==> src/rtl/mvm_accum_obuf.sv <==
`default_nettype none
// ============================================================================
// Module   : mvm_accum_obuf
// Function : Row accumulator for MVM partial products feeding a FWFT result FIFO.
// Revision : 1.0
// ============================================================================
module mvm_accum_obuf #(
    parameter int IWIDTH     = 16,
    parameter int OWIDTH     = 24,
    parameter int FIFO_DEPTH = 4
) (
    input  logic                          clk,
    input  logic                          rst,
    input  logic                          ivalid,
    input  logic [IWIDTH-1:0]             idata,
    input  logic                          accum_first,
    input  logic                          accum_last,
    output logic [OWIDTH-1:0]             odata,
    output logic                          ovalid,
    input  logic                          oready,
    output logic [$clog2(FIFO_DEPTH):0]   count,
    output logic                          almost_full,
    output logic                          overflow,
    output logic                          seq_err
);

    localparam int c_ptr_w = $clog2(FIFO_DEPTH);
    localparam int c_cnt_w = c_ptr_w + 1;
    localparam logic [c_cnt_w-1:0] c_full_lvl = c_cnt_w'(FIFO_DEPTH);
    localparam logic [c_cnt_w-1:0] c_af_lvl   = c_cnt_w'(FIFO_DEPTH - 1);
    localparam logic [c_cnt_w-1:0] c_cnt_one  = c_cnt_w'(1);

    typedef enum logic [0:0] {
        ST_IDLE = 1'b0,
        ST_ACC  = 1'b1
    } state_t;

    state_t               r_state;
    logic [OWIDTH-1:0]    r_acc;
    logic                 r_seq_err;

    logic [OWIDTH-1:0]    r_mem [FIFO_DEPTH];
    logic [c_ptr_w-1:0]   r_wptr;
    logic [c_ptr_w-1:0]   r_rptr;
    logic [c_cnt_w-1:0]   r_count;
    logic                 r_ovalid;
    logic                 r_almost_full;
    logic                 r_overflow;

    logic [OWIDTH-1:0]    w_sext;
    logic                 w_cont;
    logic [OWIDTH-1:0]    w_sum;
    logic                 w_row_beat;
    logic                 w_row_done;
    logic                 w_seq_viol;
    logic                 w_full;
    logic                 w_pop;
    logic                 w_push_ok;
    logic [c_cnt_w-1:0]   w_count_nxt;

    // A first beat always starts a fresh row, discarding any partial sum.
    assign w_sext     = OWIDTH'($signed(idata));
    assign w_cont     = (r_state == ST_ACC) && !accum_first;
    assign w_sum      = (w_cont ? r_acc : '0) + w_sext;
    assign w_row_beat = ivalid && (accum_first || (r_state == ST_ACC));
    assign w_row_done = w_row_beat && accum_last;
    assign w_seq_viol = ivalid && (accum_first ? (r_state == ST_ACC) : (r_state == ST_IDLE));

    always_ff @(posedge clk) begin
        if (!rst) begin
            r_state   <= ST_IDLE;
            r_acc     <= '0;
            r_seq_err <= 1'b0;
        end else begin
            if (w_seq_viol) begin
                r_seq_err <= 1'b1;
            end
            if (w_row_beat) begin
                r_acc   <= w_sum;
                r_state <= accum_last ? ST_IDLE : ST_ACC;
            end
        end
    end

    // A full FIFO still accepts a push when the head leaves in the same cycle.
    assign w_full    = (r_count == c_full_lvl);
    assign w_pop     = r_ovalid && oready;
    assign w_push_ok = w_row_done && (!w_full || w_pop);

    always_comb begin
        w_count_nxt = r_count;
        case ({w_push_ok, w_pop})
            2'b10:   w_count_nxt = r_count + c_cnt_one;
            2'b01:   w_count_nxt = r_count - c_cnt_one;
            default: w_count_nxt = r_count;
        endcase
    end

    always_ff @(posedge clk) begin
        if (rst && w_push_ok) begin
            r_mem[r_wptr] <= w_sum;
        end
    end

    always_ff @(posedge clk) begin
        if (!rst) begin
            r_wptr        <= '0;
            r_rptr        <= '0;
            r_count       <= '0;
            r_ovalid      <= 1'b0;
            r_almost_full <= 1'b0;
            r_overflow    <= 1'b0;
        end else begin
            if (w_push_ok) begin
                r_wptr <= r_wptr + c_ptr_w'(1);
            end
            if (w_pop) begin
                r_rptr <= r_rptr + c_ptr_w'(1);
            end
            if (w_row_done && w_full && !w_pop) begin
                r_overflow <= 1'b1;
            end
            r_count       <= w_count_nxt;
            r_ovalid      <= (w_count_nxt != '0);
            r_almost_full <= (w_count_nxt >= c_af_lvl);
        end
    end

    assign odata       = r_ovalid ? r_mem[r_rptr] : '0;
    assign ovalid      = r_ovalid;
    assign count       = r_count;
    assign almost_full = r_almost_full;
    assign overflow    = r_overflow;
    assign seq_err     = r_seq_err;

endmodule
`default_nettype wire
==> config.mk <==
export PLATFORM = ihp-sg13g2
export DESIGN_NAME = mvm_accum_obuf
export DESIGN_NICKNAME = d
export VERILOG_FILES = /design/src/rtl/mvm_accum_obuf.sv
export SDC_FILE = /design/constraint.sdc
export NUM_CORES = 1
export LEC_CHECK = 0
export BUFFER_PORTS_ARGS = -buffer_cell sg13g2_buf_2
export CAP_MARGIN = 20
export CORE_AREA = 18 18 177 180
export CTS_CLUSTER_SIZE = 8
export DETAILED_ROUTE_END_ITERATION = 16
export DIE_AREA = 0 0 195 198
export HOLD_SLACK_MARGIN = 0.06
export PLACE_DENSITY = 0.8
export SETUP_SLACK_MARGIN = 0.02
export SLEW_MARGIN = 15
export SYNTH_ARGS = -nofsm -noshare
export SYNTH_HDL_FRONTEND = slang
export SYNTH_SLANG_ARGS = --single-unit
==> constraint.sdc <==
create_clock -name clk -period 3.1 [get_ports clk]
set_clock_uncertainty 0.1 [all_clocks]
set_input_delay 0.465 -clock clk [delete_from_list [all_inputs] [get_ports clk]]
set_output_delay 0.465 -clock clk [all_outputs]
set_load 0.02 [all_outputs]
==> summary.md, run 1 <==
| Metric | Value |
|---|---|
| DRC viols | 0 |
| Leak Pwr | 585 nW |
| Top FF cell, synth | dfrbpq_1 |
| Post-Syn Area | roughly 15000 µm² |
| Rel. slew slack | 76.4% |
| Site Rows | 42 |
| Die width | around 200 µm |
| Compound-gate portion of the synthesized area | 10.1% |
| Critical Path AT | between 2 and 3 ns |
| Largest family of logic cells by synthesized area | simple AND/OR/NAND/NOR gates |
| Post-route ant nets | 0 |
| Final setup vio count | 0 |
| Share of Yosys cell area claimed by the top area cell type | 44.0% |
| Worst-Skew Late Latency | 0.37 ns |
| Longest Clk Path Bufs | 3 |
| Register area share after synthesis | approximately 44% |
| Post-Route WL | 27.8 mm |
| Vias/cell | between 6 and 7 |
| Root Buffer | buf_8 |
| WS Path Type | flip-flop to flip-flop |
| Die footprint | 38600 µm² |
| DR iter-0 viols | approximately 320 |
| Starting Density | 59.3% |
| All-Layer GR Usage | 9.82% |
| TritonCTS clock tree | done |
| Worst hold path class | flip-flop to flip-flop |
| GRT Residual Overflow | 0 |
| Setup TNS | 0 ns |
| VDD IR max | between 6 and 7 mV |
| H-tree depth | 5 |
| Slew @ Worst Pin | roughly 0.6 ns |
| Setup crit start | r_state$_SDFFE_PN0P_ |
| Worst Setup Start Kind | flip-flop |
| Routed via count | between 6000 and 7000 |
| Area Overhead vs Synth | 18.0% |
| Synthesized netlist cell count | 883 |
| Mux contribution to synthesized area | between 10% and 20% |
| RePlAce Congestion | 0.507 |
| Routed WL per cell | 25.2 µm |
| Fmax achieved | 406 MHz |
| # hold bufs at CTS | 0 |
| Synth Register Bits | 134 |
| Required time of the worst setup path | 3.24 ns |
| XOR/XNOR Fraction of Synth Area | between 4 and 5% |
| IO Count | 53 |
| Tap cells | 0 |
| Failing checks | fanout limit |
| Most frequent cells after synthesis | 134 x dfrbpq_1, 111 x nor2_1, 76 x mux2_1 |
| Share of cells above drive strength 1 | about a tenth |
| Tmin final | 2.46 ns |
| Post-route clock period utilization | about four fifths |
| RSZ-0062 raised after global routing | no |
| Slew Viols, Final | 0 |
| Antenna cell count | 0 |
| Global-route wire length before repair | 44.8 mm |
| Worst setup EP type | flip-flop |
| Post-synthesis simple-gate area fraction | 20.2% |
| NumNets Final | 1122 |
| Synth cell types | 37 |
| Core area | 25100 µm² |
| Pin count of the biggest net entering global routing | 17 |
| Max-fanout violation count | 1 |
| Post-route cell area | 17600 µm² |
| Dominant cell by count in the synthesized netlist | dfrbpq_1 |
| Clock slew at reported path FFs | 0.03 ns |
| Power Density | 319 nW/µm² |
| Post-CTS Setup Bufs | 0 |
| Die height | 198 µm |
| Hold Crit Start | r_mem[2][11]$_DFFE_PP_ |
| Outcome | finished, violations left |
| Drt pass-1 iters | 5 |
| Vias in the first global route | 6957 |
| Final Hold Vio Count | 0 |
| Dominant cells by area after synthesis | dfrbpq_1 44%, mux2_1 9.3%, mux4_1 6.1% |
| Crit-path max FO | 8 |
| I/O Buffers | 52 |
| # resized after CTS | 0 |
| Dpl hpwl | between 20 and 25 mm |
| Initial antenna violation count | 0 |
| CTS buffer count | 49 |
| Ys Warns | 1 |
| CTS Sinks | roughly 130 |
| Post-synth top area cell | dfrbpq_1 |
| Total of max-cap violations | 0 |
| Post-DP Area | 16100 µm² |
| Reg-to-reg startpoint | r_state$_SDFFE_PN0P_ |
| Syn Area/Cell | approximately 17 µm² |
| Hold_ws | 0.184 ns |
==> state kept, by name, summed over array words and instances, names as in the netlist, 2 cells and up, named ones only <==
name,flops
r_mem,96
r_acc,24
count,3
r_rptr,2
r_wptr,2
==> cell families after synthesis <==
| logic type | count (synthesis) |
|---|---|
| AOI/OAI and AO/OA | 148 |
| xor gates and xnor gates | 42 |
| buffers and inverters | 110 |
| DFF | 134 |
| muxes | 100 |
| other | 1 |
| and+or+nand+nor | 348 |
==> critical path, stage by stage (launching register included) <==
cell and delay (ns):
dfrbpq_1 0.25, nor2b_2 0.22, buf_1 0.21, a21oi_1 0.12
nor3_2 0.10, nand4_1 0.34, nand3_1 0.15, buf_1 0.17
nand4_1 0.15, nand3_1 0.11, xnor2_1 0.24, mux2_1 0.17
==> placed cells by master, fill, tap and decap left out <==
master,synthesis,routed
dfrbpq_1,134,134
tiehi,1,134
nor2_1,111,111
mux2_1,76,76
nand2_1,72,72
buf_1,54,67
o21ai_1,56,56
buf_2,23,55
a21oi_1,47,47
and2_1,39,39
xnor2_1,33,33
buf_8,3,33
nor3_1,28,28
inv_1,21,27
mux4_1,24,24
nand3_1,22,22
a22oi_1,19,19
buf_16,0,16
a221oi_1,14,14
nor2b_1,11,11
nor4_1,10,10
xor2_1,9,9
or2_1,9,9
nand3b_1,9,9
a21o_1,9,9
nand2b_1,8,8
nand4_1,8,8
and3_1,5,5
or4_1,5,5
a21oi_2,3,3
nor4_2,3,3
nor2b_2,2,2
and4_1,2,2
nand2b_2,1,1
or3_1,1,1
and3_2,1,1
nor3_2,1,1
==> path summary, 6_finish.rpt <==
check | end | slack, ns | cells past startpoint
max | r_mem[0][15]$_DFFE_PP_ | 0.64 | 11
max reg2reg | r_mem[0][15]$_DFFE_PP_ | 0.64 | 11
min | r_mem[2][11]$_DFFE_PP_ | 0.18 | 2
min reg2reg | r_mem[2][11]$_DFFE_PP_ | 0.18 | 2
==> report_power, final <==
| part | switching (W) | internal [W] |
|---|---|---|
| logic | 0.000325 | 0.000339 |
| registers | 0.000107 | 0.00265 |
| clock network | 0.000657 | 0.00153 |
==> per-layer routing <==
layer   routed length (µm)  vias to the layer above  track usage, %
Metal5                   7                        -               0
Metal4                 668                        2               0
Metal3               12500                      151            15.8
Metal2               14600                     3125            24.6
Metal1                   -                     3495               -
==> through the flow <==
stage / utilization (%) / power (W) / worst slack, ns / std cells
2_1_floorplan: - / 0.00325 / 0.827 / 1016
3_3_place_gp: 63.8 / 0.00341 / 0.423 / 1049
3_5_place_dp: 63.8 / 0.00343 / 0.384 / 1049
4_1_cts: 69.9 / 0.00562 / 0.677 / 1104
5_1_grt: 69.9 / 0.00579 / 0.437 / 1104
6_report: 69.9 / 0.00561 / 0.636 / 1104
==> final cells by class <==
| cell class | instances | area, µm² |
|---|---|---|
| clock inverters | 6 | 32.7 |
| fillers | 1163 | 7560 |
| flip-flops and latches | 134 | 6560 |
| repair buffers | 122 | 985 |
| clock buffers | 49 | 1500 |
| multi-input cells | 638 | 7420 |
| inverters | 21 | 114 |
| tie cells | 134 | 973 |
(Power assumes the default switching activity.)
==> run 2: changes to the inputs <==
- clock period: 3.1 -> 2.5 ns (I/O delays scaled with it)
==> summary.md, run 2 (synthesis results as in run 1) <==
| Metric | Value |
|---|---|
| Hold Crit Start | ivalid |
| Starting Density | 59.3% |
| Net Sw Frac | between 10% and 20% |
| NumNets Final | 1136 |
| Slowest cell on the critical path | dfrbpq_1 |
| RePlAce Congestion | 0.493 |
| CP peak stage delay | 0.25 ns |
| Pin count of the biggest net entering global routing | 17 |
| GRT Residual Overflow | 0 |
| Core area | 25100 µm² |
| Max FFs per register | 96 |
| Leak Pwr | a little under 600 nW |
| # resized after CTS | 0 |
| Tap cells | 0 |
| Required time of the worst setup path | 2.64 ns |
| Post-route cell area | 17700 µm² |
| Worst Setup Start Kind | flip-flop |
| All-Layer GR Usage | approximately a tenth |
| Failing checks | fanout limit |
| Tmin final | 2.34 ns |
| RSZ-0062 raised after global routing | no |
| Final setup vio count | 0 |
| Initial antenna violation count | 0 |
| Power Density | 393 nW/µm² |
| Outcome | finished, violations left |
| Rel. slew slack | 82.4% |
| Worst path cell trace | nor2b_2 -> buf_1 -> a21oi_1 -> nor3_2 -> nand4_1 -> buf_1 -> nand3_1 -> buf_1 -> and4_1 -> o21ai_1 -> a221oi_1 -> buf_1 -> mux2_1 |
| CP most frequent cell | buf_1 |
| Worst setup EP type | flip-flop |
| Post-route clock period utilization | 93.5% |
| Site Rows | 42 |
| Tot Pwr | a little under 0.007 W |
| Psw | 0.00135 W |
| Post-DP Area | 16100 µm² |
| Share of cells above drive strength 1 | 10.7% |
| Die footprint | 38600 µm² |
| Reg-to-reg startpoint | r_state$_SDFFE_PN0P_ |
| I/O Buffers | 52 |
| IO Count | 53 |
| Post-route ant nets | 0 |
| Area Overhead vs Synth | 18.8% |
| Longest Clk Path Bufs | 3 |
| TritonCTS clock tree | done |
| Worst reg2reg path depth | 13 |
| R2r setup slk | 0.16 ns |
| WS Path Type | flip-flop to flip-flop |
| DR iter-0 viols | between 400 and 500 |
| Drt pass-1 iters | 5 |
| Clock slew at reported path FFs | ~0.03 ns |
| Max-fanout violation count | 1 |
| Setup TNS | 0 ns |
| Vias in the first global route | 6983 |
| Routed WL per cell | 25.6 µm |
| Seq pwr share | 49.2% |
| CTS Sinks | 134 |
| Worst-Skew Late Latency | 0.37 ns |
| Most frequent cells in the layout | 134 x dfrbpq_1, 134 x tiehi, 111 x nor2_1 |
| Die height | around 200 µm |
| Worst hold path class | input pin to flip-flop |
| Post-Route WL | approximately 29 mm |
| Crit-path max FO | 8 |
| Top reg by flops | r_mem |
| Final Hold Vio Count | 0 |
| Global-route wire length before repair | ~46 mm |
| Internal power | 0.00561 W |
| Slew @ Worst Pin | 0.442 ns |
| Combinational share of power | between 10% and 20% |
| Hold Path Depth | 3 |
| Reg2reg end | r_mem[1][20]$_DFFE_PP_ |
| Fmax achieved | 428 MHz |
| Routed via count | 6844 |
| Antenna cell count | 0 |
| H-tree depth | 5 |
| Critical Path AT | between 2 and 2.5 ns |
| Vias/cell | 6.12 |
| Die width | 195 µm |
| Clock group share of total power | 39.0% |
| VDD IR max | around 4.8 mV |
| Hold endpoint | seq_err$_SDFFE_PN0P_ |
| Root Buffer | buf_8 |
| Slew Viols, Final | 0 |
| DRC viols | 0 |
| CTS buffer count | 49 |
| Total of max-cap violations | 0 |
| Dpl hpwl | 20.6 mm |
## run 2: cell count changes in the layout (fill, tap and decap cells not counted), sizes merged
cell,before,now
buf,171,185
## run 2: cell type report
cell class	count	area [µm²]
timing repair buffer	136	1100
inverter	21	114
multi-input combinational	638	7420
sequential	134	6560
clock inverter	6	32.7
tie	134	973
clock buffer	49	1500
fill	1123	7450
## run 2: per-stage QoR
| stage | instances | setup slack (ns) | hold slack, ns | util, % |
|---|---|---|---|---|
| after floorplan | 1016 | 0.317 | 0.162 | - |
| after global placement | 1059 | 0.0470 | 0.173 | 64.2 |
| after detailed placement | 1059 | 0.0218 | 0.177 | 64.2 |
| after CTS | 1114 | 0.182 | 0.0967 | 70.3 |
| after global routing | 1118 | 0.0195 | 0.0939 | 70.4 |
| final | 1118 | 0.164 | 0.106 | 70.4 |
## run 2: how the worst max path moves through the flow
stage               cells past startpoint  slack [ns]            startpoint                endpoint
global placement                       14        0.05           accum_first  r_mem[2][21]$_DFFE_PP_
detailed placement                     15        0.02           accum_first  r_mem[3][20]$_DFFE_PP_
CTS                                    12        0.18  r_state$_SDFFE_PN0P_  r_mem[0][21]$_DFFE_PP_
finish                                 13        0.16  r_state$_SDFFE_PN0P_  r_mem[1][20]$_DFFE_PP_
floorplan                              15        0.32           accum_first  r_acc[22]$_SDFFE_PN0P_
global route                           13        0.02  r_state$_SDFFE_PN0P_  r_mem[1][20]$_DFFE_PP_
## run 2: critical path: cells and delay by family, from the launching register on
family	cells	cell delay [ns]
AO/OA/AOI/OAI	3	0.38
AND/OR/NAND/NOR	5	0.72
buffers and inverters	4	0.66
multiplexers	1	0.13
flip-flops	1	0.25
## run 2: timing repair
item                       4_1_cts  5_1_grt
hold buffers                     0        0
setup buffers                    0        4
hold endpoints to repair         0        0
setup endpoints to repair        0        5
## run 2: metal layers
metal	wire, µm	track usage, %	vias up
Metal1	-	-	3535
Metal2	15100	25.9	3107
Metal3	12500	15.5	202
Metal4	1110	0.394	0
Metal5	0	0	-
## run 2: power by group through the flow
stage          registers [W]  logic (W)  clock network, W
6_report             0.00342   0.000826           0.00271
5_1_grt              0.00345   0.000904           0.00283
4_1_cts              0.00342   0.000823           0.00272
3_5_place_dp         0.00344   0.000809                 0
3_3_place_gp         0.00343   0.000797                 0
2_1_floorplan        0.00338   0.000656                 0
==> run 3: changes to the inputs <==
- SETUP_SLACK_MARGIN: 0.02 -> 0.3
==> summary.md, run 3 (synthesis results as in run 1) <==
| Metric | Value |
|---|---|
| Buffer and inverter count on the worst path | 3 |
| Slowest cell on the critical path | dfrbpq_2 |
| Hold Path Depth | 3 |
| GRT Residual Overflow | 0 |
| Metal4 wire length | 1.14 mm |
| Critical Path AT | 2.32 ns |
| Post-route cell area | 17900 µm² |
| Routed via count | 6964 |
| Post-Route WL | 29.0 mm |
| Die height | between 150 and 200 µm |
| Worst-Skew Late Latency | 0.37 ns |
| Crit-path max FO | 6 |
| Worst hold path class | input pin to flip-flop |
| Worst path cell trace | nand2b_2 -> o21ai_1 -> a221oi_1 -> or3_1 -> nand3b_1 -> buf_4 -> nand3_1 -> buf_2 -> a221oi_1 -> o21ai_1 -> a221oi_1 -> buf_2 -> mux2_1 |
| All-Layer GR Usage | 10.2% |
| Area Overhead vs Synth | 20.4% |
| Worst reg2reg path depth | 13 |
| IO Count | 53 |
| Antenna cell count | 0 |
| RSZ-0062 raised after global routing | yes |
| TritonCTS clock tree | done |
| WS Path Type | flip-flop to flip-flop |
| Final setup vio count | 0 |
| Leading cell type in the layout, fill and taps excluded | tiehi |
| WL Metal2 | 15.3 mm |
| Drt pass-1 iters | 5 |
| Failing checks | fanout limit |
| Worst Setup Start Kind | flip-flop |
| Total of max-cap violations | 0 |
| Starting Density | 59.3% |
| # fillers | 1110 |
| Vias/cell | 6.11 |
| Global-route wire length before repair | 46.3 mm |
| Post-DP Area | about 16000 µm² |
| NumNets Final | 1158 |
| Most frequent cells in the layout | 134 x tiehi, 131 x dfrbpq_1, 109 x nor2_1 |
| Top reg by flops | r_mem |
| I/O Buffers | 52 |
| Dpl cells | 1059 |
| Max-fanout violation count | 1 |
| Dpl hpwl | 20.6 mm |
| Die width | 195 µm |
| Core area | 25100 µm² |
| Setup ws final | between 0.3 and 0.4 ns |
| CTS buffer count | 49 |
| Slew Viols, Final | 0 |
| H-tree depth | 5 |
| Leak Pwr | about 570 nW |
| Initial antenna violation count | 0 |
| Worst path top cell family by delay | compound AO/OA/AOI/OAI gates |
| Tap cells | 0 |
| Setup TNS | 0 ns |
| Max FFs per register | 96 |
| Fmax achieved | 460 MHz |
| Vias in the first global route | roughly 7000 |
| CP most frequent cell | a221oi_1 |
| Levels on crit path | 13 |
| Site Rows | 42 |
| CTS Sinks | approximately 130 |
| Post-route clock period utilization | 87.0% |
| Tmin final | approximately 2.2 ns |
| Final Hold Vio Count | 0 |
| Metal3 routed WL | 12.5 mm |
| VDD IR max | 4.85 mV |
| RePlAce Congestion | 0.493 |
| Routed WL per cell | 25.4 µm |
| Pre-CTS setup slack | between 0.02 and 0.025 ns |
| DRC viols | 0 |
| Root Buffer | buf_8 |
| Tot Pwr | 0.00697 W |
| Share of cells above drive strength 1 | between 10 and 15% |
| Worst setup EP type | flip-flop |
| CP peak stage delay | 0.22 ns |
| Pin count of the biggest net entering global routing | 17 |
| Post-route insts no fill | 1140 |
| Required time of the worst setup path | 2.64 ns |
| Post-route ant nets | 0 |
| Slew @ Worst Pin | 0.461 ns |
| DR iter-0 viols | 413 |
| Outcome | finished, violations left |
| Clock slew at reported path FFs | 0.03 ns |
| Power Density | 389 nW/µm² |
| Rel. slew slack | 81.6% |
| Die footprint | 38600 µm² |
| Longest Clk Path Bufs | 3 |
[run 3: changes by cell type in the layout (fill, tap and decap cells not counted), moves of 2 or more]
| cell | previous run | this run |
|---|---|---|
| dfrbpq_2 | 0 | 3 |
| dfrbpq_1 | 134 | 131 |
| nor2_2 | 0 | 2 |
| nor4_2 | 3 | 6 |
| nor2_1 | 111 | 109 |
| nor4_1 | 10 | 7 |
| buf_2 | 60 | 71 |
| buf_1 | 76 | 85 |
| buf_4 | 0 | 2 |
[run 3: where the power goes]
part           total [W]  switching [W]  internal, W
sequential       0.00342       0.000133      0.00329
clock            0.00271       0.000810      0.00190
combinational   0.000839       0.000407     0.000432
[run 3: path summary, 6_finish.rpt]
kind,from,endpoint,slack [ns]
min reg2reg,r_mem[3][1]$_DFFE_PP_,r_mem[3][1]$_DFFE_PP_,0.18
min,ivalid,seq_err$_SDFFE_PN0P_,0.11
max,r_state$_SDFFE_PN0P_,r_mem[1][20]$_DFFE_PP_,0.32
max reg2reg,r_state$_SDFFE_PN0P_,r_mem[1][20]$_DFFE_PP_,0.32
[run 3: per-stage QoR]
stage,hold WS (ns),util (%)
global route,0.0939,71.4
global placement,0.173,64.2
finish,0.110,71.4
detailed placement,0.177,64.2
CTS,0.0967,70.5
floorplan,0.162,-
[run 3: area by class of cell]
cell class                 count  area (µm²)  area share, %
clock buffer                  49        1500           8.38
clock inverter                 6        32.7          0.182
inverter                      21         114          0.637
multi-input combinational    638        7470           41.6
sequential                   134        6570           36.6
tie                          134         973           5.42
timing repair buffer         158        1290           7.19
[run 3: per-layer routing]
layer | vias to the layer above | GRT usage, % | part of all wire, %
Metal1 | 3572 | - | -
Metal2 | 3190 | 26.0 | 53
Metal3 | 199 | 15.5 | 43
Metal4 | 3 | 0.394 | 3.9
Metal5 | - | 0 | 0.14
[run 3: worst register-to-register path, delay by kind of cell, from the launching register on]
family | cells | stage delay (ns)
and+or+nand+nor | 4 | 0.50
muxes | 1 | 0.11
buffers and inverters | 3 | 0.41
AOI/OAI and AO/OA | 5 | 0.71
DFF | 1 | 0.22
[run 3: repair_timing]
item / 4_1_cts / 5_1_grt
endpoints found under the setup margin: 16 / 57
hold buffers: 0 / 0
gates resized for setup: 3 / 18
setup buffers: 7 / 19
pin swaps: 3 / 13
